$ cat config.mk
export PLATFORM = ihp-sg13g2
export DESIGN_NAME = div_unit_flat
export DESIGN_NICKNAME = d
export VERILOG_FILES = /design/src/rtl/mips_pkg.sv /design/src/rtl/div_unit_if.sv /design/src/rtl/div_step.sv /design/src/rtl/div_unit.sv /design/src/flat_wrapper.sv
export SDC_FILE = /design/constraint.sdc
export NUM_CORES = 1
export LEC_CHECK = 0
export BUFFER_PORTS_ARGS = -buffer_cell sg13g2_buf_2
export CORE_ASPECT_RATIO = 0.5
export CORE_MARGIN = 30
export CORE_UTILIZATION = 55
export DETAILED_ROUTE_END_ITERATION = 12
export PLACE_DENSITY = 0.76
export SYNTH_ARGS = -nofsm -noshare
export SYNTH_HDL_FRONTEND = slang
export SYNTH_SLANG_ARGS = --single-unit
$ cat constraint.sdc
create_clock -name Clk -period 2.6 [get_ports Clk]
set_input_delay 0.39 -clock Clk [delete_from_list [all_inputs] [get_ports Clk]]
set_output_delay 0.39 -clock Clk [all_outputs]
set_load 0.05 [all_outputs]
$ cat src/rtl/mips_pkg.sv
// Shared MIPS datapath definitions used by the iterative divider.
package mips_pkg;

    localparam int unsigned DIV_WIDTH = 32;

    localparam logic [DIV_WIDTH-1:0] DIV_ZERO_QUOTIENT = 32'hFFFF_FFFF;

    typedef enum logic [1:0] {
        IDLE = 2'd0,
        RUN  = 2'd1,
        FIX  = 2'd2,
        DONE = 2'd3
    } div_state_t;

endpackage

$ cat src/rtl/div_unit_if.sv
// Request/result bundle between the control unit and the divider.
interface div_unit_if
    import mips_pkg::*;
#(
    parameter int unsigned WIDTH = DIV_WIDTH
);
    logic             Start;
    logic             Signed;
    logic [WIDTH-1:0] A;
    logic [WIDTH-1:0] B;
    logic             Busy;
    logic             Done;
    logic [WIDTH-1:0] Quotient;
    logic [WIDTH-1:0] Remainder;
    logic             DivByZero;

    modport master (
        output Start, Signed, A, B,
        input  Busy, Done, Quotient, Remainder, DivByZero
    );

    modport slave (
        input  Start, Signed, A, B,
        output Busy, Done, Quotient, Remainder, DivByZero
    );
endinterface

$ cat src/rtl/div_step.sv
// One restoring-division step: trial subtract of the divisor from the
// shifted partial remainder; the inverted borrow is the quotient bit.
module div_step
    import mips_pkg::*;
#(
    parameter int unsigned WIDTH = DIV_WIDTH
) (
    input  logic [WIDTH:0]   partial,
    input  logic [WIDTH-1:0] divisor,
    output logic [WIDTH-1:0] next_rem,
    output logic             qbit
);
    logic [WIDTH:0] diff;

    // partial < 2*divisor, so the WIDTH+1-bit sign bit is an exact borrow
    assign diff     = partial - {1'b0, divisor};
    assign qbit     = ~diff[WIDTH];
    assign next_rem = qbit ? diff[WIDTH-1:0] : partial[WIDTH-1:0];
endmodule

$ cat src/rtl/div_unit.sv
// Iterative restoring divider (DIV/DIVU), one quotient bit per clock.
// Define DIV_SIGNED_EN to honour Signed; otherwise every division is unsigned.
module div_unit
    import mips_pkg::*;
#(
    parameter int unsigned WIDTH = DIV_WIDTH
) (
    input logic       Clk,
    input logic       Reset_n,
    div_unit_if.slave bus
);
    localparam int unsigned CntW = $clog2(WIDTH);

    div_state_t       state_q, state_d;
    logic [CntW-1:0]  cnt_q, cnt_d;
    logic [WIDTH-1:0] rem_q, rem_d;
    logic [WIDTH-1:0] quo_q, quo_d;
    logic [WIDTH-1:0] dvs_q, dvs_d;
    logic [WIDTH-1:0] a_q, a_d;
    logic             zero_q, zero_d;
    logic             busy_q, busy_d;
    logic             done_q, done_d;
    logic [WIDTH-1:0] q_out_q, q_out_d;
    logic [WIDTH-1:0] r_out_q, r_out_d;
    logic             dbz_q, dbz_d;

    logic             accept;
    logic [WIDTH-1:0] abs_a, abs_b;
    logic [WIDTH-1:0] fix_quo, fix_rem;
    logic [WIDTH-1:0] step_rem;
    logic             step_bit;

    // busy_q is still high in IDLE during the Done cycle, which blocks a Start there
    assign accept = (state_q == IDLE) && bus.Start && !busy_q;

`ifdef DIV_SIGNED_EN
    logic sgn;
    logic neg_quo_q, neg_rem_q;

    assign sgn   = bus.Signed;
    assign abs_a = (sgn && bus.A[WIDTH-1]) ? -bus.A : bus.A;
    assign abs_b = (sgn && bus.B[WIDTH-1]) ? -bus.B : bus.B;

    // Capture result signs alongside the operands
    always_ff @(posedge Clk or negedge Reset_n) begin
        if (!Reset_n) begin
            neg_quo_q <= 1'b0;
            neg_rem_q <= 1'b0;
        end else if (accept) begin
            neg_quo_q <= sgn && (bus.A[WIDTH-1] ^ bus.B[WIDTH-1]);
            neg_rem_q <= sgn && bus.A[WIDTH-1];
        end
    end

    assign fix_quo = neg_quo_q ? -quo_q : quo_q;
    assign fix_rem = neg_rem_q ? -rem_q : rem_q;
`else
    logic unused_signed;

    assign unused_signed = bus.Signed;
    assign abs_a   = bus.A;
    assign abs_b   = bus.B;
    assign fix_quo = quo_q;
    assign fix_rem = rem_q;
`endif

    div_step #(
        .WIDTH(WIDTH)
    ) u_step (
        .partial (({rem_q, quo_q[WIDTH-1]})),
        .divisor (dvs_q),
        .next_rem(step_rem),
        .qbit    (step_bit)
    );

    // State and datapath registers
    always_ff @(posedge Clk or negedge Reset_n) begin
        if (!Reset_n) begin
            state_q <= IDLE;
            cnt_q   <= '0;
            rem_q   <= '0;
            quo_q   <= '0;
            dvs_q   <= '0;
            a_q     <= '0;
            zero_q  <= 1'b0;
            busy_q  <= 1'b0;
            done_q  <= 1'b0;
            q_out_q <= '0;
            r_out_q <= '0;
            dbz_q   <= 1'b0;
        end else begin
            state_q <= state_d;
            cnt_q   <= cnt_d;
            rem_q   <= rem_d;
            quo_q   <= quo_d;
            dvs_q   <= dvs_d;
            a_q     <= a_d;
            zero_q  <= zero_d;
            busy_q  <= busy_d;
            done_q  <= done_d;
            q_out_q <= q_out_d;
            r_out_q <= r_out_d;
            dbz_q   <= dbz_d;
        end
    end

    // Next-state, shift/subtract datapath and result registration
    always_comb begin
        state_d = state_q;
        cnt_d   = cnt_q;
        rem_d   = rem_q;
        quo_d   = quo_q;
        dvs_d   = dvs_q;
        a_d     = a_q;
        zero_d  = zero_q;
        busy_d  = busy_q;
        done_d  = 1'b0;
        q_out_d = q_out_q;
        r_out_d = r_out_q;
        dbz_d   = dbz_q;

        unique case (state_q)
            IDLE: begin
                if (busy_q) begin
                    busy_d = 1'b0;
                end else if (accept) begin
                    busy_d  = 1'b1;
                    a_d     = bus.A;
                    zero_d  = (bus.B == '0);
                    rem_d   = '0;
                    quo_d   = abs_a;
                    dvs_d   = abs_b;
                    cnt_d   = CntW'(WIDTH - 1);
                    state_d = (bus.B == '0) ? FIX : RUN;
                end
            end
            RUN: begin
                rem_d = step_rem;
                quo_d = {quo_q[WIDTH-2:0], step_bit};
                if (cnt_q == '0) begin
                    state_d = FIX;
                end else begin
                    cnt_d = cnt_q - 1'b1;
                end
            end
            FIX: begin
                if (zero_q) begin
                    q_out_d = DIV_ZERO_QUOTIENT[WIDTH-1:0];
                    r_out_d = a_q;
                    dbz_d   = 1'b1;
                end else begin
                    q_out_d = fix_quo;
                    r_out_d = fix_rem;
                    dbz_d   = 1'b0;
                end
                state_d = DONE;
            end
            DONE: begin
                done_d  = 1'b1;
                state_d = IDLE;
            end
            default: state_d = IDLE;
        endcase
    end

    assign bus.Busy      = busy_q;
    assign bus.Done      = done_q;
    assign bus.Quotient  = q_out_q;
    assign bus.Remainder = r_out_q;
    assign bus.DivByZero = dbz_q;
endmodule

$ cat src/flat_wrapper.sv
// flat-port wrapper written by rule: the top's interface ports become plain ports
module div_unit_flat import mips_pkg::*;
#(
    parameter int unsigned WIDTH = DIV_WIDTH
)
  (Clk, Reset_n, bus_Start, bus_Signed, bus_A, bus_B, bus_Busy, bus_Done, bus_Quotient, bus_Remainder, bus_DivByZero);
  div_unit_if #(.WIDTH(WIDTH)) bus_i ();
  input logic Clk;
  input logic Reset_n;
  input wire logic [$bits(bus_i.Start)-1:0] bus_Start;
  input wire logic [$bits(bus_i.Signed)-1:0] bus_Signed;
  input wire logic [$bits(bus_i.A)-1:0] bus_A;
  input wire logic [$bits(bus_i.B)-1:0] bus_B;
  output wire logic [$bits(bus_i.Busy)-1:0] bus_Busy;
  output wire logic [$bits(bus_i.Done)-1:0] bus_Done;
  output wire logic [$bits(bus_i.Quotient)-1:0] bus_Quotient;
  output wire logic [$bits(bus_i.Remainder)-1:0] bus_Remainder;
  output wire logic [$bits(bus_i.DivByZero)-1:0] bus_DivByZero;
  assign bus_i.Start = bus_Start;
  assign bus_i.Signed = bus_Signed;
  assign bus_i.A = bus_A;
  assign bus_i.B = bus_B;
  assign bus_Busy = bus_i.Busy;
  assign bus_Done = bus_i.Done;
  assign bus_Quotient = bus_i.Quotient;
  assign bus_Remainder = bus_i.Remainder;
  assign bus_DivByZero = bus_i.DivByZero;
  div_unit #(.WIDTH(WIDTH)) u_core (.Clk(Clk), .Reset_n(Reset_n), .bus(bus_i));
endmodule
$ cat ihp-sg13g2_excerpts/config.mk
# Excerpt of ihp-sg13g2/config.mk
# A value set with ?= is a default, which the design's own settings replace.
export DONT_USE_CELLS += \
sg13g2_lgcp_1 \
sg13g2_sighold \
sg13g2_slgcp_1 \
sg13g2_dfrbp_2
export CORE_MARGIN ?= 17.5
export PLACE_DENSITY ?= 0.65
export MIN_ROUTING_LAYER    ?= Metal2
export MAX_ROUTING_LAYER    ?= Metal5
$ cat ihp-sg13g2_excerpts/tech.lef
# Excerpt of ihp-sg13g2/lef/sg13g2_tech.lef
LAYER Metal2
  TYPE ROUTING ;
  DIRECTION VERTICAL ;
  PITCH 0.48 ;
  WIDTH 0.20 ;
END Metal2
LAYER Metal3
  TYPE ROUTING ;
  DIRECTION HORIZONTAL ;
  PITCH 0.42 ;
  WIDTH 0.20 ;
END Metal3
LAYER Metal4
  TYPE ROUTING ;
  DIRECTION VERTICAL ;
  PITCH 0.48 ;
  WIDTH 0.20 ;
END Metal4
LAYER Metal5
  TYPE ROUTING ;
  DIRECTION HORIZONTAL ;
  PITCH 0.42 ;
  WIDTH 0.20 ;
END Metal5
# Excerpt of ihp-sg13g2/lef/sg13g2_stdcell.lef
SITE CoreSite
  CLASS CORE ;
  SIZE 0.48 BY 3.78 ;
END CoreSite
$ cat ihp-sg13g2_excerpts/setRC.tcl
# Excerpt of ihp-sg13g2/setRC.tcl
# Resistance in kohm and capacitance in pF, per um of wire. Final timing uses extracted values instead.
set_layer_rc -layer Metal2 -resistance 2.53519E-03 -capacitance 1.69121E-04
set_layer_rc -layer Metal3 -resistance 1.54329E-03 -capacitance 1.82832E-04
set_layer_rc -layer Metal4 -resistance 6.31424E-04 -capacitance 1.66454E-04
set_layer_rc -layer Metal5 -resistance 6.84051E-04 -capacitance 8.57431E-05
set_wire_rc -signal -resistance 2.07259E-03 -capacitance 1.73072E-04
set_wire_rc -clock -resistance 2.48603E-03 -capacitance 1.44812E-04
$ cat ihp-sg13g2_excerpts/cells.lib
/* Parts of the Liberty data used for synthesis and timing (excerpt, values as in the source).
   Cells: for some kinds of gate, the type with the most total area after synthesis of run 1. It
   also covers part of the worst setup path after synthesis of run 1. Delay tables are given for
   some arcs of that path, cut to the rows and columns near its slews and loads. Of an arc's
   conditions, only those that set its delay on the path are kept. Everything else is left out. */
/* ihp-sg13g2/lib/sg13g2_stdcell_typ_1p20V_25C.lib */
library (sg13g2_stdcell_typ_1p20V_25C) {
  delay_model : table_lookup;
  capacitive_load_unit (1,pf);
  leakage_power_unit : "1pW";
  time_unit : "1ns";
  voltage_unit : "1V";
  nom_temperature : 25;
  nom_voltage : 1.2;
  operating_conditions (sg13g2_stdcell_typ_1p20V_25C) {
    process : 1;
    temperature : 25;
    voltage : 1.2;
  }
  lu_table_template (TIMING_DELAY_7x7ds1) {
    variable_1 : input_net_transition;
    variable_2 : total_output_net_capacitance;
  }
  cell (sg13g2_a221oi_1) {
    area : 14.5152;
    pin (Y) {
      direction : "output";
      function : "!((A1*A2)+(B1*B2)+C1)";
      timing () {
        related_pin : "B1";
        timing_sense : negative_unate;
        timing_type : combinational;
        when : "(A1 * !A2 * B2 * !C1)";
        cell_rise (TIMING_DELAY_7x7ds1) {
          index_1 ("0.0186, 0.0966, 0.174");
          index_2 ("0.001, 0.0234");
          values ( \
            "0.0954356, 0.296232", \
            "0.122105, 0.32595", \
            "0.141586, 0.351917" \
          );
        }
      }
    }
    pin (A1) {
      direction : "input";
      capacitance : 0.00296655;
      rise_capacitance : 0.00294125;
      fall_capacitance : 0.00299185;
    }
    pin (A2) {
      direction : "input";
      capacitance : 0.00300247;
      rise_capacitance : 0.00305076;
      fall_capacitance : 0.00295419;
    }
    pin (B1) {
      direction : "input";
      capacitance : 0.00292453;
      rise_capacitance : 0.00291621;
      fall_capacitance : 0.00293285;
    }
    pin (B2) {
      direction : "input";
      capacitance : 0.00302059;
      rise_capacitance : 0.00308525;
      fall_capacitance : 0.00295594;
    }
    pin (C1) {
      direction : "input";
      capacitance : 0.0028559;
      rise_capacitance : 0.00293337;
      fall_capacitance : 0.00277843;
    }
  }
  cell (sg13g2_buf_16) {
    area : 45.36;
    pin (X) {
      direction : "output";
      function : "A";
      timing () {
        related_pin : "A";
        timing_sense : positive_unate;
        timing_type : combinational;
        cell_rise (TIMING_DELAY_7x7ds1) {
          index_1 ("0.0186, 0.0966");
          index_2 ("0.001, 0.3744");
          values ( \
            "0.0559696, 0.129942", \
            "0.09361, 0.168776" \
          );
        }
      }
    }
    pin (A) {
      direction : "input";
      capacitance : 0.0170499;
      rise_capacitance : 0.0173358;
      fall_capacitance : 0.016764;
    }
  }
  cell (sg13g2_dfrbpq_1) {
    area : 48.9888;
    cell_leakage_power : 510.516;
    pin (Q) {
      direction : "output";
      function : "IQ";
    }
    pin (CLK) {
      direction : "input";
      capacitance : 0.00276968;
      rise_capacitance : 0.00296935;
      fall_capacitance : 0.00253673;
    }
    pin (D) {
      direction : "input";
      capacitance : 0.00141962;
      rise_capacitance : 0.00140953;
      fall_capacitance : 0.00142972;
    }
    pin (RESET_B) {
      direction : "input";
      capacitance : 0.00508666;
      rise_capacitance : 0.00509659;
      fall_capacitance : 0.00507838;
    }
    ff (IQ,IQN) {
      clear : "RESET_B'";
      clocked_on : "CLK";
      next_state : "D";
    }
  }
  cell (sg13g2_nand2_1) {
    area : 7.2576;
    cell_leakage_power : 81.2456;
    pin (Y) {
      direction : "output";
      function : "!(A*B)";
    }
    pin (A) {
      direction : "input";
      capacitance : 0.00288593;
      rise_capacitance : 0.00292764;
      fall_capacitance : 0.00284422;
    }
    pin (B) {
      direction : "input";
      capacitance : 0.00297812;
      rise_capacitance : 0.00309603;
      fall_capacitance : 0.0028602;
    }
  }
  cell (sg13g2_nand3_1) {
    area : 9.072;
    pin (Y) {
      direction : "output";
      function : "!(A*B*C)";
      timing () {
        related_pin : "A";
        timing_sense : negative_unate;
        timing_type : combinational;
        cell_fall (TIMING_DELAY_7x7ds1) {
          index_1 ("0.0186, 0.0966, 0.174");
          index_2 ("0.001, 0.0234, 0.039");
          values ( \
            "0.0439296, 0.180243, 0.273306", \
            "0.0694206, 0.217081, 0.310674", \
            "0.0856332, 0.252329, 0.347774" \
          );
        }
      }
    }
    pin (A) {
      direction : "input";
      capacitance : 0.00287977;
      rise_capacitance : 0.00291574;
      fall_capacitance : 0.0028438;
    }
    pin (B) {
      direction : "input";
      capacitance : 0.00300949;
      rise_capacitance : 0.00311491;
      fall_capacitance : 0.00290407;
    }
    pin (C) {
      direction : "input";
      capacitance : 0.00297917;
      rise_capacitance : 0.00310025;
      fall_capacitance : 0.00285809;
    }
  }
  cell (sg13g2_o21ai_1) {
    area : 9.072;
    cell_leakage_power : 126.64;
    pin (Y) {
      direction : "output";
      function : "!((A1+A2)*B1)";
      timing () {
        related_pin : "A2";
        timing_sense : negative_unate;
        timing_type : combinational;
        cell_rise (TIMING_DELAY_7x7ds1) {
          index_1 ("0.0186, 0.0966, 0.174");
          index_2 ("0.001, 0.0234");
          values ( \
            "0.0584838, 0.216364", \
            "0.0878974, 0.251992", \
            "0.108542, 0.286795" \
          );
        }
      }
    }
    pin (A1) {
      direction : "input";
      capacitance : 0.00337155;
      rise_capacitance : 0.00346418;
      fall_capacitance : 0.00327892;
    }
    pin (A2) {
      direction : "input";
      capacitance : 0.0033406;
      rise_capacitance : 0.00352754;
      fall_capacitance : 0.00315366;
    }
    pin (B1) {
      direction : "input";
      capacitance : 0.00320963;
      rise_capacitance : 0.00329962;
      fall_capacitance : 0.00311964;
    }
  }
}
# ---- Use of the excerpt's cells after synthesis of run 1
# cell count total_area_um2
set synth_cells_by_type {}
lappend synth_cells_by_type {dfrbpq_1 203 9944.7}
lappend synth_cells_by_type {o21ai_1 138 1251.9}
lappend synth_cells_by_type {nand2_1 166 1204.8}
lappend synth_cells_by_type {a221oi_1 14 203.2}
lappend synth_cells_by_type {nand3_1 15 136.1}
lappend synth_cells_by_type {buf_16 1 45.4}
lappend synth_cells_by_type {{other types (29)} 705 7123.0}
lappend synth_cells_by_type {{all cells} 1242 19909.1}

# ---- Worst setup path after synthesis of run 1, arc by arc
# Ideal clock, no wire load.
dict set report synth_path_start {
  path_kind {reg-to-reg}
  launch_clk_at_ns 0.0000
}
# cell pins edges input_transition_ns load_cap_pF arc_delay_ns out_arrival_ns
set synth_path_arcs {}
lappend synth_path_arcs {dfrbpq_1 {CLK -> Q} {rise -> rise} 0.0000 0.0087 0.1698 0.1698}
lappend synth_path_arcs {buf_8 {A -> X} {rise -> rise} 0.0467 0.0279 0.0801 0.2498}
lappend synth_path_arcs {nand2b_2 {A_N -> Y} {rise -> rise} 0.0286 0.0066 0.0813 0.3312}
lappend synth_path_arcs {nand4_1 {C -> Y} {rise -> fall} 0.0318 0.0058 0.1220 0.4532}
lappend synth_path_arcs {nor4_2 {A -> Y} {fall -> rise} 0.1035 0.0061 0.1687 0.6219}
lappend synth_path_arcs {nand4_1 {C -> Y} {rise -> fall} 0.1168 0.0044 0.1373 0.7592}
lappend synth_path_arcs {nand2b_2 {A_N -> Y} {fall -> fall} 0.0926 0.0086 0.1378 0.8971}
lappend synth_path_arcs {o21ai_1 {A2 -> Y} {fall -> rise} 0.0458 0.0172 0.1845 1.0816}
lappend synth_path_arcs {nor2_2 {B -> Y} {rise -> fall} 0.2037 0.0059 0.0659 1.1475}
lappend synth_path_arcs {a221oi_1 {B1 -> Y} {fall -> rise} 0.0477 0.0065 0.1546 1.3020}
lappend synth_path_arcs {o21ai_1 {A1 -> Y} {rise -> fall} 0.1507 0.0051 0.1053 1.4073}
lappend synth_path_arcs {xnor2_1 {B -> Y} {fall -> rise} 0.0637 0.0087 0.1108 1.5182}
lappend synth_path_arcs {buf_8 {A -> X} {rise -> rise} 0.1102 0.0433 0.1149 1.6331}
lappend synth_path_arcs {buf_16 {A -> X} {rise -> rise} 0.0386 0.0298 0.0714 1.7044}
lappend synth_path_arcs {nand3_1 {A -> Y} {rise -> fall} 0.0223 0.0050 0.0699 1.7743}
lappend synth_path_arcs {xor2_1 {B -> X} {fall -> fall} 0.0686 0.0032 0.1069 1.8812}
lappend synth_path_arcs {o21ai_1 {A2 -> Y} {fall -> rise} 0.0484 0.0014 0.0727 1.9539}
dict set report synth_capture {
  t_arrival_ns 1.9539
  required_time_ns 2.4717
  setup_slack_ns 0.5178
}

==> metrics.md, run 1 <==
| Metric | Value |
|---|---|
| Hold_sp | bus_B[20] |
| Gr usage total | ~8.2% |
| H-Tree Level Count | 2 |
| Max-fanout violation count | 0 |
| First-pass GRT wire length | around 63 mm |
| Number of fillers in the final layout | ~1800 |
| XOR/XNOR share of the synthesized area | 4.52% |
| Largest family of logic cells by synthesized area | simple AND/OR/NAND/NOR gates |
| Syn Nets | between 1000 and 1500 |
| DRT Wirelength | roughly 42 mm |
| Ys Warns | 1 |
| Startpoint types | register |
| Required time worst endpoint | 2.76 ns |
| CTS tree | done |
| Status | finished, final reports clean |
| Sequential element share of the synthesized area | 50.0% |
| Post-synth cell types | 35 |
| Antenna Cells | 0 |
| DIE AREA | approximately 64000 um^2 |
| Crit end category | register |
| Share of cells above drive strength 1 | about 13% |
| Area leader, netlist | dfrbpq_1 |
| DP HPWL | roughly 34 mm |
| Vias in the first global route | 9172 |
| Min Tclk post-route | ~2.4 ns |
| Max_cap viols | 0 |
| Lkg Pwr | approximately 950 nW |
| CP Class | reg2reg |
| Cell Rows | 35 |
| Vias per inst | 6.38 |
| Final period utilization | 93.1% |
| Crit. Startpoint | u_core.fix_rem[16] |
| Io pins | approximately 140 |
| Synth Area per Inst | 16.0 um^2 |
| CTS Sinks | 203 |
| Final Hold Viols | 0 |
| First-pass DRT Iterations | 5 |
| Clock Tree Buf Depth | 3 |
| Cts bufs inserted | 31 |
| CP max FO | 8 |
| Overall Power | ~15 mW |
| Crit path DAT | between 2 and 3 ns |
| Hold Path Class | in2reg |
| Overflow after GRT | 0 |
| Number of setup violations in the final report | 0 |
| Post-synthesis register bit count | about 200 |
| Root Driver | buf_8 |
| Post-layout nets | between 1500 and 2000 |
| TNS Setup | 0 ns |
| Max VDD drop | around 16 mV |
| Layout area overhead | 13.8% |
| Initial antenna violation count | 0 |
| Die H | 195 um |
| Final ANT Viol Nets | 0 |
| Cell area after synthesis | 19900 um^2 |
| PD cells | between 600 and 700 nW/um^2 |
| Fmax | between 400 and 500 MHz |
| TAP cells | 0 |
| Unrepaired setup endpoints after global routing | false |
| Compound-gate portion of the synthesized area | 14.4% |
| Simple-gate share of the synthesized area | around a fifth |
| Vias | between 9000 and 10000 |
| Largest cells by area after synthesis | dfrbpq_1 50%, o21ai_1 6.3%, nand2_1 6.1% |
| Share of the synthesized area in the top cell type | between 40% and 50% |
| IO buf count | around 130 |
| DR WL/cell | between 20 and 30 um |
| Slew at the pin with the worst max-slew slack | ~0.48 ns |
| Hold-fix buffers at CTS | 0 |
| Slew HR | between 80 and 90% |
| Starting Density | a little under three fifths |
| Cells after Synth | 1242 |
| GP Congestion | roughly 0.50 |
| Pin count of the biggest net entering global routing | 9 |
| Clock Skew | ~0.011 ns |
| Clk slew on worst S/H paths | ~0.030 ns |
| Fin. max-slew vios | 0 |
| DR DRC count | 0 |
| Worst flop-to-flop path startpoint | u_core.fix_rem[16] |
| Initial DRC Count | ~500 |
| Worst-skew pair later-pin latency | roughly 0.3 ns |
| CORE AREA | 35600 um^2 |
| Multiplexer area fraction after synthesis | about 4.6% |
| Die W | between 300 and 400 um |
| Top FF cell, synth | dfrbpq_1 |
## cell families (layout without fill, tap and decap cells)
| kind of cell | Yosys count | after routing |
|---|---|---|
| AOI/OAI and AO/OA | 301 | 301 |
| xor gates and xnor gates | 62 | 62 |
| DFF | 203 | 203 |
| muxes | 51 | 51 |
| buffers and inverters | 168 | 368 |
| and+or+nand+nor | 457 | 457 |
## where the power goes
| part | switching [mW] | internal, mW |
|---|---|---|
| combinational | 3.27 | 2.12 |
| sequential | 0.781 | 6.20 |
| clock | 0.905 | 1.75 |
## final timing paths
check	endpoint	slack, ns	cells after the start
max	u_core.fix_rem[19]	0.18	16
min	u_core.dvs_q[20]	0.26	3
max reg2reg	u_core.fix_rem[19]	0.18	16
min reg2reg	u_core.bus.Remainder[13]	0.28	2
max in group asynchronous	u_core.fix_quo[25]	1.46	4
min in group asynchronous	u_core.bus.Remainder[4]	0.38	1
## through the flow
step / setup slack [ns] / utilization [%] / std cells / hold WS (ns) / instance area, um^2
after global routing: 0.00248 / 63.7 / 1442 / 0.231 / 22700
after detailed placement: 0.0902 / 59.5 / 1403 / 0.275 / 21200
final: 0.179 / 63.7 / 1442 / 0.257 / 22700
after CTS: 0.0791 / 63.5 / 1437 / 0.239 / 22600
after global placement: 0.157 / 59.5 / 1403 / 0.272 / 21200
after floorplan: 0.518 / - / 1242 / 0.263 / 19900
## layer usage
layer   part of all wire (%)  global-route usage, %  wire length (um)
Metal2                    52                   19.7             21600
Metal3                    45                   13.6             18700
Metal4                   2.7                      0              1120
Metal5                  0.18                      0                75
## registers in the layout, indices dropped and copies added (netlist names), 2 cells and up
name                  count
u_core.dvs_q             32
u_core.bus.Remainder     32
u_core.state_q            2
u_core.fix_rem           32
u_core.cnt_q              5
u_core.bus.Quotient      32
u_core.fix_quo           32
u_core.a_q               32
## repair_timing
| item | CTS | global route |
|---|---|---|
| resized for setup | 0 | 8 |
| setup endpoints to repair | 0 | 30 |
| setup buffers | 0 | 5 |
## worst max-delay path: stages, from the launching register on
cell,delay [ns]
dfrbpq_1,0.22
nand2b_2,0.14
nand4_1,0.13
nor4_2,0.12
nand4_1,0.20
nand2b_2,0.17
o21ai_1,0.12
buf_2,0.13
nor2_2,0.04
a221oi_1,0.18
o21ai_1,0.11
xnor2_1,0.16
buf_8,0.14
buf_2,0.13
nand2_1,0.09
xnor2_1,0.11
o21ai_1,0.10
## cell usage in the layout, fill, tap and decap left out, types with 44 or more instances in the layout
| cell type | n |
|---|---|
| dfrbpq_1 | 198 |
| nand2_1 | 166 |
| buf_2 | 139 |
| o21ai_1 | 138 |
| a21oi_1 | 131 |
| buf_1 | 127 |
| inv_1 | 67 |
| nor3_1 | 51 |
| mux2_1 | 51 |
| nor2b_1 | 46 |
| nor2_1 | 44 |
## final cells by class
type | count | area [um^2] | share of cell area (%)
sequential | 203 | 9950 | 43.9
multi-input combinational | 871 | 8690 | 38.4
clock buffer | 34 | 1430 | 6.33
inverter | 67 | 365 | 1.61
timing repair buffer | 267 | 2210 | 9.74
## synthesized netlist by cell type (all sizes together) (6+ instances only)
| cell type | count |
|---|---|
| dfrbpq | 203 |
| nand2 | 166 |
| o21ai | 138 |
| a21oi | 132 |
| buf | 101 |
| inv | 67 |
| nor3 | 52 |
| mux2 | 51 |
| nor2b | 46 |
| nor2 | 45 |
| nand2b | 43 |
| and2 | 38 |
| xor2 | 32 |
| xnor2 | 30 |
| nor4 | 17 |
| nand3 | 15 |
| a221oi | 14 |
| a22oi | 9 |
| nand4 | 9 |
| a21o | 8 |
| and3 | 6 |
No activity file was read; power rests on OpenSTA's default activity.
==> run 2, diff against run 1 <==
Settings changed: ABC_AREA set to 1, CORE_MARGIN 30 to 24, CORE_UTILIZATION 55 to 40, PLACE_DENSITY 0.76 to 0.58.
==> run 2 against run 1 <==
Against the previous run:
- the run now ends with negative setup slack unresolved
- clock skew shrank 0.0048 ns
- routed wire length fell by 1.9%
- fmax decreased by 18%
- final area rose by 1.1%
- synthesized area shrank 5.3%
- core utilization decreased by 13 points
- sequential power is 3% lower
- cell count up 4.9%
- combinational power rose by 12%
- global-route usage decreased by 0.90 points
- largest cell class unchanged
==> metrics.md, run 2 <==
| Metric | Value |
|---|---|
| Status | finished, violations left |
| Violated checks | negative setup slack |
| Root Driver | buf_16 |
| Synth Area per Inst | 16.2 um^2 (+1.3%) |
| Slew HR | 84.6% (+3.6 points) |
| Share of the synthesized area in the top cell type | 52.8% (+2.8 points) |
| Initial antenna violation count | 0 (unchanged) |
| Lkg Pwr | 1550 nW (+62%) |
| PD cells | 685 nW/um^2 (+3.2%) |
| Worst setup margin | -0.350 ns (-0.530 ns) |
| Vias | 8683 (-5.6%) |
| Final period utilization | 113% (+20 points) |
| Io pins | 135 (unchanged) |
| Crit path DAT | 3.07 ns (+0.49 ns) |
| Min Tclk post-route | 2.95 ns (+0.530 ns) |
| Fmax | 339 MHz (-18%) |
| WP buf/inv | 29 (+26) |
| FF-to-FF setup slack | -0.35 ns (-0.53 ns) |
| Ys Warns | 1 (unchanged) |
| DR DRC count | 0 (unchanged) |
| Max_cap viols | 0 (unchanged) |
| Fin. max-slew vios | 0 (unchanged) |
| R2r worst-path depth | 39 (+23) |
| Share of cells above drive strength 1 | 19.8% (+6.4 points) |
| Slew at the pin with the worst max-slew slack | 0.386 ns (-0.0907 ns) |
| IO buf count | 133 (unchanged) |
| Clock Skew | 0.00613 ns (-0.00481 ns) |
| Post-layout nets | 1579 (+4.6%) |
| Initial DRC Count | 370 (-25%) |
| Top FF cell, synth | dfrbpq_1 |
| Max-fanout violation count | 0 (unchanged) |
| Most common cell after layout, fill and taps aside | buf_1 |
| Required time worst endpoint | 2.72 ns (-0.04 ns) |
| DP HPWL | 32.1 mm (-4.3%) |
| Worst-skew pair later-pin latency | 0.25 ns (-0.05 ns) |
| Post-synth cell types | 30 (-14%) |
| Commonest cells in the netlist | 203 x dfrbpq_1, 151 x inv_1, 149 x nand2_1, 93 x a21oi_1, 86 x nor2_1 |
| Sequential element share of the synthesized area | 52.8% (+2.8 points) |
| Post-synthesis register bit count | 203 (unchanged) |
| Worst flop-to-flop path startpoint | u_core.fix_rem[0] |
| Hold Path Class | reg2reg |
| Cell mode on critical path | buf_1 |
| Area leader, netlist | dfrbpq_1 |
| Cell area after synthesis | 18800 um^2 (-5.3%) |
| Crit-path max cell delay | 0.19 ns (-0.03 ns) |
| Layout area overhead | 21.5% |
| Pin count of the biggest net entering global routing | 9 (unchanged) |
| Number of fillers in the final layout | 2580 (+45%) |
| TAP cells | 0 (unchanged) |
| TNS Setup | -9.92 ns (-9.92 ns) |
| H-Tree Level Count | 2 (unchanged) |
| Hold-fix buffers at CTS | 0 (unchanged) |
| Vias per inst | 5.74 (-10%) |
| CP Class | reg2reg |
| Max VDD drop | 14.4 mV (-8.4%) |
| CTS tree | done |
| Crit end category | register |
| Final Hold Slack | 0.293 ns (+0.0354 ns) |
| Slowest-stage cell, CP | dfrbpq_2 |
| Largest cells by area after synthesis | dfrbpq_1 53%, nand2_1 5.7%, mux2_1 4.7% |
| DRT Wirelength | 40.7 mm (-1.9%) |
| Crit path depth | 39 (+23) |
| Final cell count without fillers | 1512 (+4.9%) |
| Clock Tree Buf Depth | 3 (unchanged) |
| Unrepaired setup endpoints after global routing | true |
| GP Congestion | 0.475 (-4.6%) |
| DR WL/cell | 26.9 um (-6.4%) |
| Cell Rows | 39 (+11%) |
| Startpoint types | register |
| Clk slew on worst S/H paths | 0.03 ns (about the same) |
| DIE AREA | 71500 um^2 (+12%) |
| Number of setup violations in the final report | 33 (+33) |
| Syn Nets | 1229 (-6.2%) |
| Die W | 355 um (+7.9%) |
| Cells after Synth | 1161 (-6.5%) |
| Crit path max-delay family | buffers and inverters |
| Final Hold Viols | 0 (unchanged) |
| Worst r2r dst | u_core.fix_rem[7] |
| CTS Sinks | 203 (unchanged) |
| Die H | 201 um (+3.6%) |
| Gr usage total | 7.30% (-0.90 points) |
| Placed Cells | 1408 (+0.36%) |
| Placed Area | 20700 um^2 (-2.0%) |
| Most common cell in the synthesized netlist | dfrbpq_1 |
| Vias in the first global route | 9138 (-0.37%) |
| Core Util, Final | 50.6% (-13 points) |
| CORE AREA | 45200 um^2 (+27%) |
| Cts bufs inserted | 31 (unchanged) |
| Starting Density | 41.7% (-14 points) |
| Overflow after GRT | 0 (unchanged) |
| Most frequent cells in the layout | 226 x buf_1, 199 x dfrbpq_1, 151 x inv_1 |
| Fin area | 22900 um^2 (+1.1%) |
| CP max FO | 2 (-6) |
| First-pass DRT Iterations | 5 (unchanged) |
| Final ANT Viol Nets | 0 (unchanged) |
| Antenna Cells | 0 (unchanged) |
| Crit path to | u_core.fix_rem[7] |
| First-pass GRT wire length | 62.1 mm (-1.9%) |
| Crit. Startpoint | u_core.fix_rem[0] |
run 2: final cells by class:
class | instances | area (um^2) | area share [%]
Timing Repair Buffer | 382 | 3260 | 14.2
Multi-Input combinational cell | 735 | 7260 | 31.7
Inverter | 158 | 884 | 3.86
Clock buffer | 34 | 1540 | 6.74
Sequential cell | 203 | 9950 | 43.5
run 2: worst min-delay path by stage:
stage,cells after the start,from,slack [ns],to
finish,2,u_core.a_q[31],0.29,u_core.a_q[31]
CTS,2,u_core.a_q[31],0.29,u_core.a_q[31]
global route,3,bus_B[6],0.30,u_core.dvs_q[6]
detailed placement,2,u_core.a_q[31],0.28,u_core.a_q[31]
global placement,2,u_core.a_q[31],0.28,u_core.a_q[31]
floorplan,2,u_core.a_q[31],0.27,u_core.a_q[31]
run 2: through the flow:
stage	setup slack, ns	total power, mW
floorplan	0.00278	10.7
finish	-0.350	15.7
detailed placement	-0.246	12.4
CTS	-0.233	15.5
global placement	-0.196	12.3
global route	-0.612	16.5
run 2: worst min-delay path: cells and delay by family (launching register included):
kind | cells | cell delay, ns
AND/OR/NAND/NOR | 1 | 0.04
flip-flops | 1 | 0.18
AO/OA/AOI/OAI | 1 | 0.04
run 2: metal layers:
metal   vias up  wire length [um]  track usage [%]
Metal5        -               158           0.0898
Metal4        8               555           0.0426
Metal3      141             18500             12.4
Metal2     3889             21500             17.2
Metal1     4645                 -                -
run 2: cells by family after synthesis:
kind of cell / synth area share [%]
compound gates: 11.7
flops: 52.8
xor+xnor: 2.08
simple gates: 19.9
buf+inv: 8.88
mux: 4.72
run 2: repair_timing:
item	4_1_cts	5_1_grt
pin swaps	15	12
setup buffers	55	17
setup endpoints to repair	33	33
gates resized for setup	7	12
run 2: report_power, final:
part | internal (mW) | total, mW | switching [mW]
combinational | 2.63 | 6.03 | 3.40
sequential | 6.15 | 6.79 | 0.643
clock | 1.90 | 2.85 | 0.952
==> run 3, diff against run 2 <==
Settings changed: MAX_ROUTING_LAYER set to Metal4.
==> run 3 against run 2 <==
Against the previous run:
- the run still ends with negative setup slack unresolved
- non-clock buffer count unchanged
- largest power group unchanged
- clock-buffer cell count unchanged
- sequential power about the same
- critical path depth unchanged
==> metrics.md, run 3 (synthesis gave the netlist of run 2 again) <==
| Metric | Value |
|---|---|
| Post-layout nets | 1579 (unchanged) |
| Initial DRC Count | 366 (-1.1%) |
| Die H | 201 um (unchanged) |
| Lkg Pwr | 1550 nW (unchanged) |
| Crit path max-delay family | buffers and inverters |
| Antenna Cells | 0 (unchanged) |
| Io pins | 135 (unchanged) |
| Number of setup violations in the final report | 33 (unchanged) |
| Root Driver | buf_16 |
| Gr usage total | 10.2% (+2.9 points) |
| Final Hold Slack | 0.291 ns (-0.00217 ns) |
| H-Tree Level Count | 2 (unchanged) |
| DRT Wirelength | 40.8 mm (+0.16%) |
| Layout area overhead | 21.5% (unchanged) |
| DP HPWL | 32.1 mm (unchanged) |
| Final cell count without fillers | 1512 (unchanged) |
| Hold-fix buffers at CTS | 0 (unchanged) |
| WP buf/inv | 29 (unchanged) |
| Final Hold Viols | 0 (unchanged) |
| Clock Skew | 0.00684 ns (+0.000714 ns) |
| CTS Sinks | 203 (unchanged) |
| Clock Tree Buf Depth | 3 (unchanged) |
| Top Metal Used | Metal4 |
| Fmax | 334 MHz (-1.3%) |
| Violated checks | negative setup slack |
| Slew HR | 84.2% (-0.46 points) |
| TAP cells | 0 (unchanged) |
| Metal4 WL | 566 um (+2.0%) |
| Vias | 8625 (-0.67%) |
| Clk slew on worst S/H paths | 0.03 ns (about the same) |
| Starting Density | 41.7% (unchanged) |
| Max-fanout violation count | 0 (unchanged) |
| DR DRC count | 0 (unchanged) |
| CORE AREA | 45200 um^2 (unchanged) |
| Min Tclk post-route | 2.99 ns (+0.0395 ns) |
| PD cells | 685 nW/um^2 (about the same) |
| Die W | 355 um (unchanged) |
| Most frequent cells in the layout | 226 x buf_1, 199 x dfrbpq_1, 151 x inv_1 |
| WL Metal2 | 21.4 mm (-0.24%) |
| First-pass GRT wire length | 62.2 mm (+0.12%) |
| IO buf count | 133 (unchanged) |
| Initial antenna violation count | 0 (unchanged) |
| CP max FO | 2 (unchanged) |
| DIE AREA | 71500 um^2 (unchanged) |
| CTS tree | done |
| Most common cell after layout, fill and taps aside | buf_1 |
| Overflow after GRT | 0 (unchanged) |
| Pin count of the biggest net entering global routing | 9 (unchanged) |
| Cell mode on critical path | buf_1 |
| Unrepaired setup endpoints after global routing | true |
| Final ANT Viol Nets | 0 (unchanged) |
| Max_cap viols | 0 (unchanged) |
| Status | finished, violations left |
| Vias per inst | 5.70 (-0.67%) |
| Startpoint types | register |
| Cts bufs inserted | 31 (unchanged) |
| Crit path DAT | 3.11 ns (+0.04 ns) |
| Crit end category | register |
| Vias in the first global route | 9217 (+0.86%) |
| Slew at the pin with the worst max-slew slack | 0.397 ns (+0.0114 ns) |
| Hold Path Class | reg2reg |
| Slowest-stage cell, CP | dfrbpq_2 |
| Max VDD drop | 14.4 mV (-0.35%) |
| GP Congestion | 0.584 (+23%) |
| Required time worst endpoint | 2.72 ns (about the same) |
| Share of cells above drive strength 1 | 19.8% (unchanged) |
| CP Class | reg2reg |
| Worst setup margin | -0.390 ns (-0.0395 ns) |
| Fin. max-slew vios | 0 (unchanged) |
| Placed Cells | 1408 (unchanged) |
| Crit-path max cell delay | 0.19 ns (about the same) |
| Worst-skew pair later-pin latency | 0.25 ns (about the same) |
| First-pass DRT Iterations | 4 (-1) |
| Metal3 wire len | 18.8 mm (+1.4%) |
| Cell Rows | 39 (unchanged) |
| Final period utilization | 115% (+1.5 points) |
| Core Util, Final | 50.6% (unchanged) |
| DR WL/cell | 27.0 um (+0.16%) |
==> run 3: repair_timing <==
| action | 4_1_cts | 5_1_grt |
|---|---|---|
| endpoints found under the hold margin | 0 | 0 |
| resized for setup | 7 | 12 |
| setup endpoints to repair | 33 | 33 |
| pin swaps | 15 | 12 |
| setup buffers | 55 | 17 |
==> run 3: per-layer routing <==
layer | up-vias | track usage (%)
Metal1 | 4644 | -
Metal2 | 3861 | 17.2
Metal3 | 120 | 12.5
Metal4 | 0 | 0.0365
Metal5 | - | -
==> run 3: worst register-to-register path: cells and delay by family, from the launching register on <==
kind                   cells  stage delay [ns]
and+or+nand+nor            9             0.66
AOI/OAI and AO/OA          1             0.09
buffers and inverters     29             1.91
DFF                        1             0.19
==> run 3: cell type report <==
cell class	count	area, um^2
Multi-Input combinational cell	735	7260
Inverter	158	884
Fill cell	2580	22300
Timing Repair Buffer	382	3260
Sequential cell	203	9950
Clock buffer	34	1540
==> run 3: metrics by stage <==
stage / worst slack, ns / total power [mW] / cell area [um^2] / setup TNS, ns
2_1_floorplan: 0.00278 / 10.7 / 18900 / 0
3_3_place_gp: -0.196 / 12.3 / 20700 / -4.65
3_5_place_dp: -0.246 / 12.4 / 20700 / -7.20
4_1_cts: -0.233 / 15.5 / 22700 / -7.18
5_1_grt: -0.612 / 16.6 / 22900 / -19.20
6_report: -0.390 / 15.7 / 22900 / -10.22
==> run 3: worst paths after layout <==
kind / startpoint / end / slack [ns] / cells after the start
max: u_core.fix_quo[31] / u_core.fix_rem[7] / -0.39 / 39
min: u_core.a_q[31] / u_core.a_q[31] / 0.29 / 2
max reg2reg: u_core.fix_quo[31] / u_core.fix_rem[7] / -0.39 / 39
min reg2reg: u_core.a_q[31] / u_core.a_q[31] / 0.29 / 2
max in group asynchronous: Reset_n / u_core.dvs_q[9] / 1.50 / 4
min in group asynchronous: Reset_n / u_core.a_q[29] / 0.39 / 1
==> run 3: report_power, final <==
group	internal, mW	switching (mW)
sequential	6.15	0.642
combinational	2.63	3.40
clock	1.90	0.948
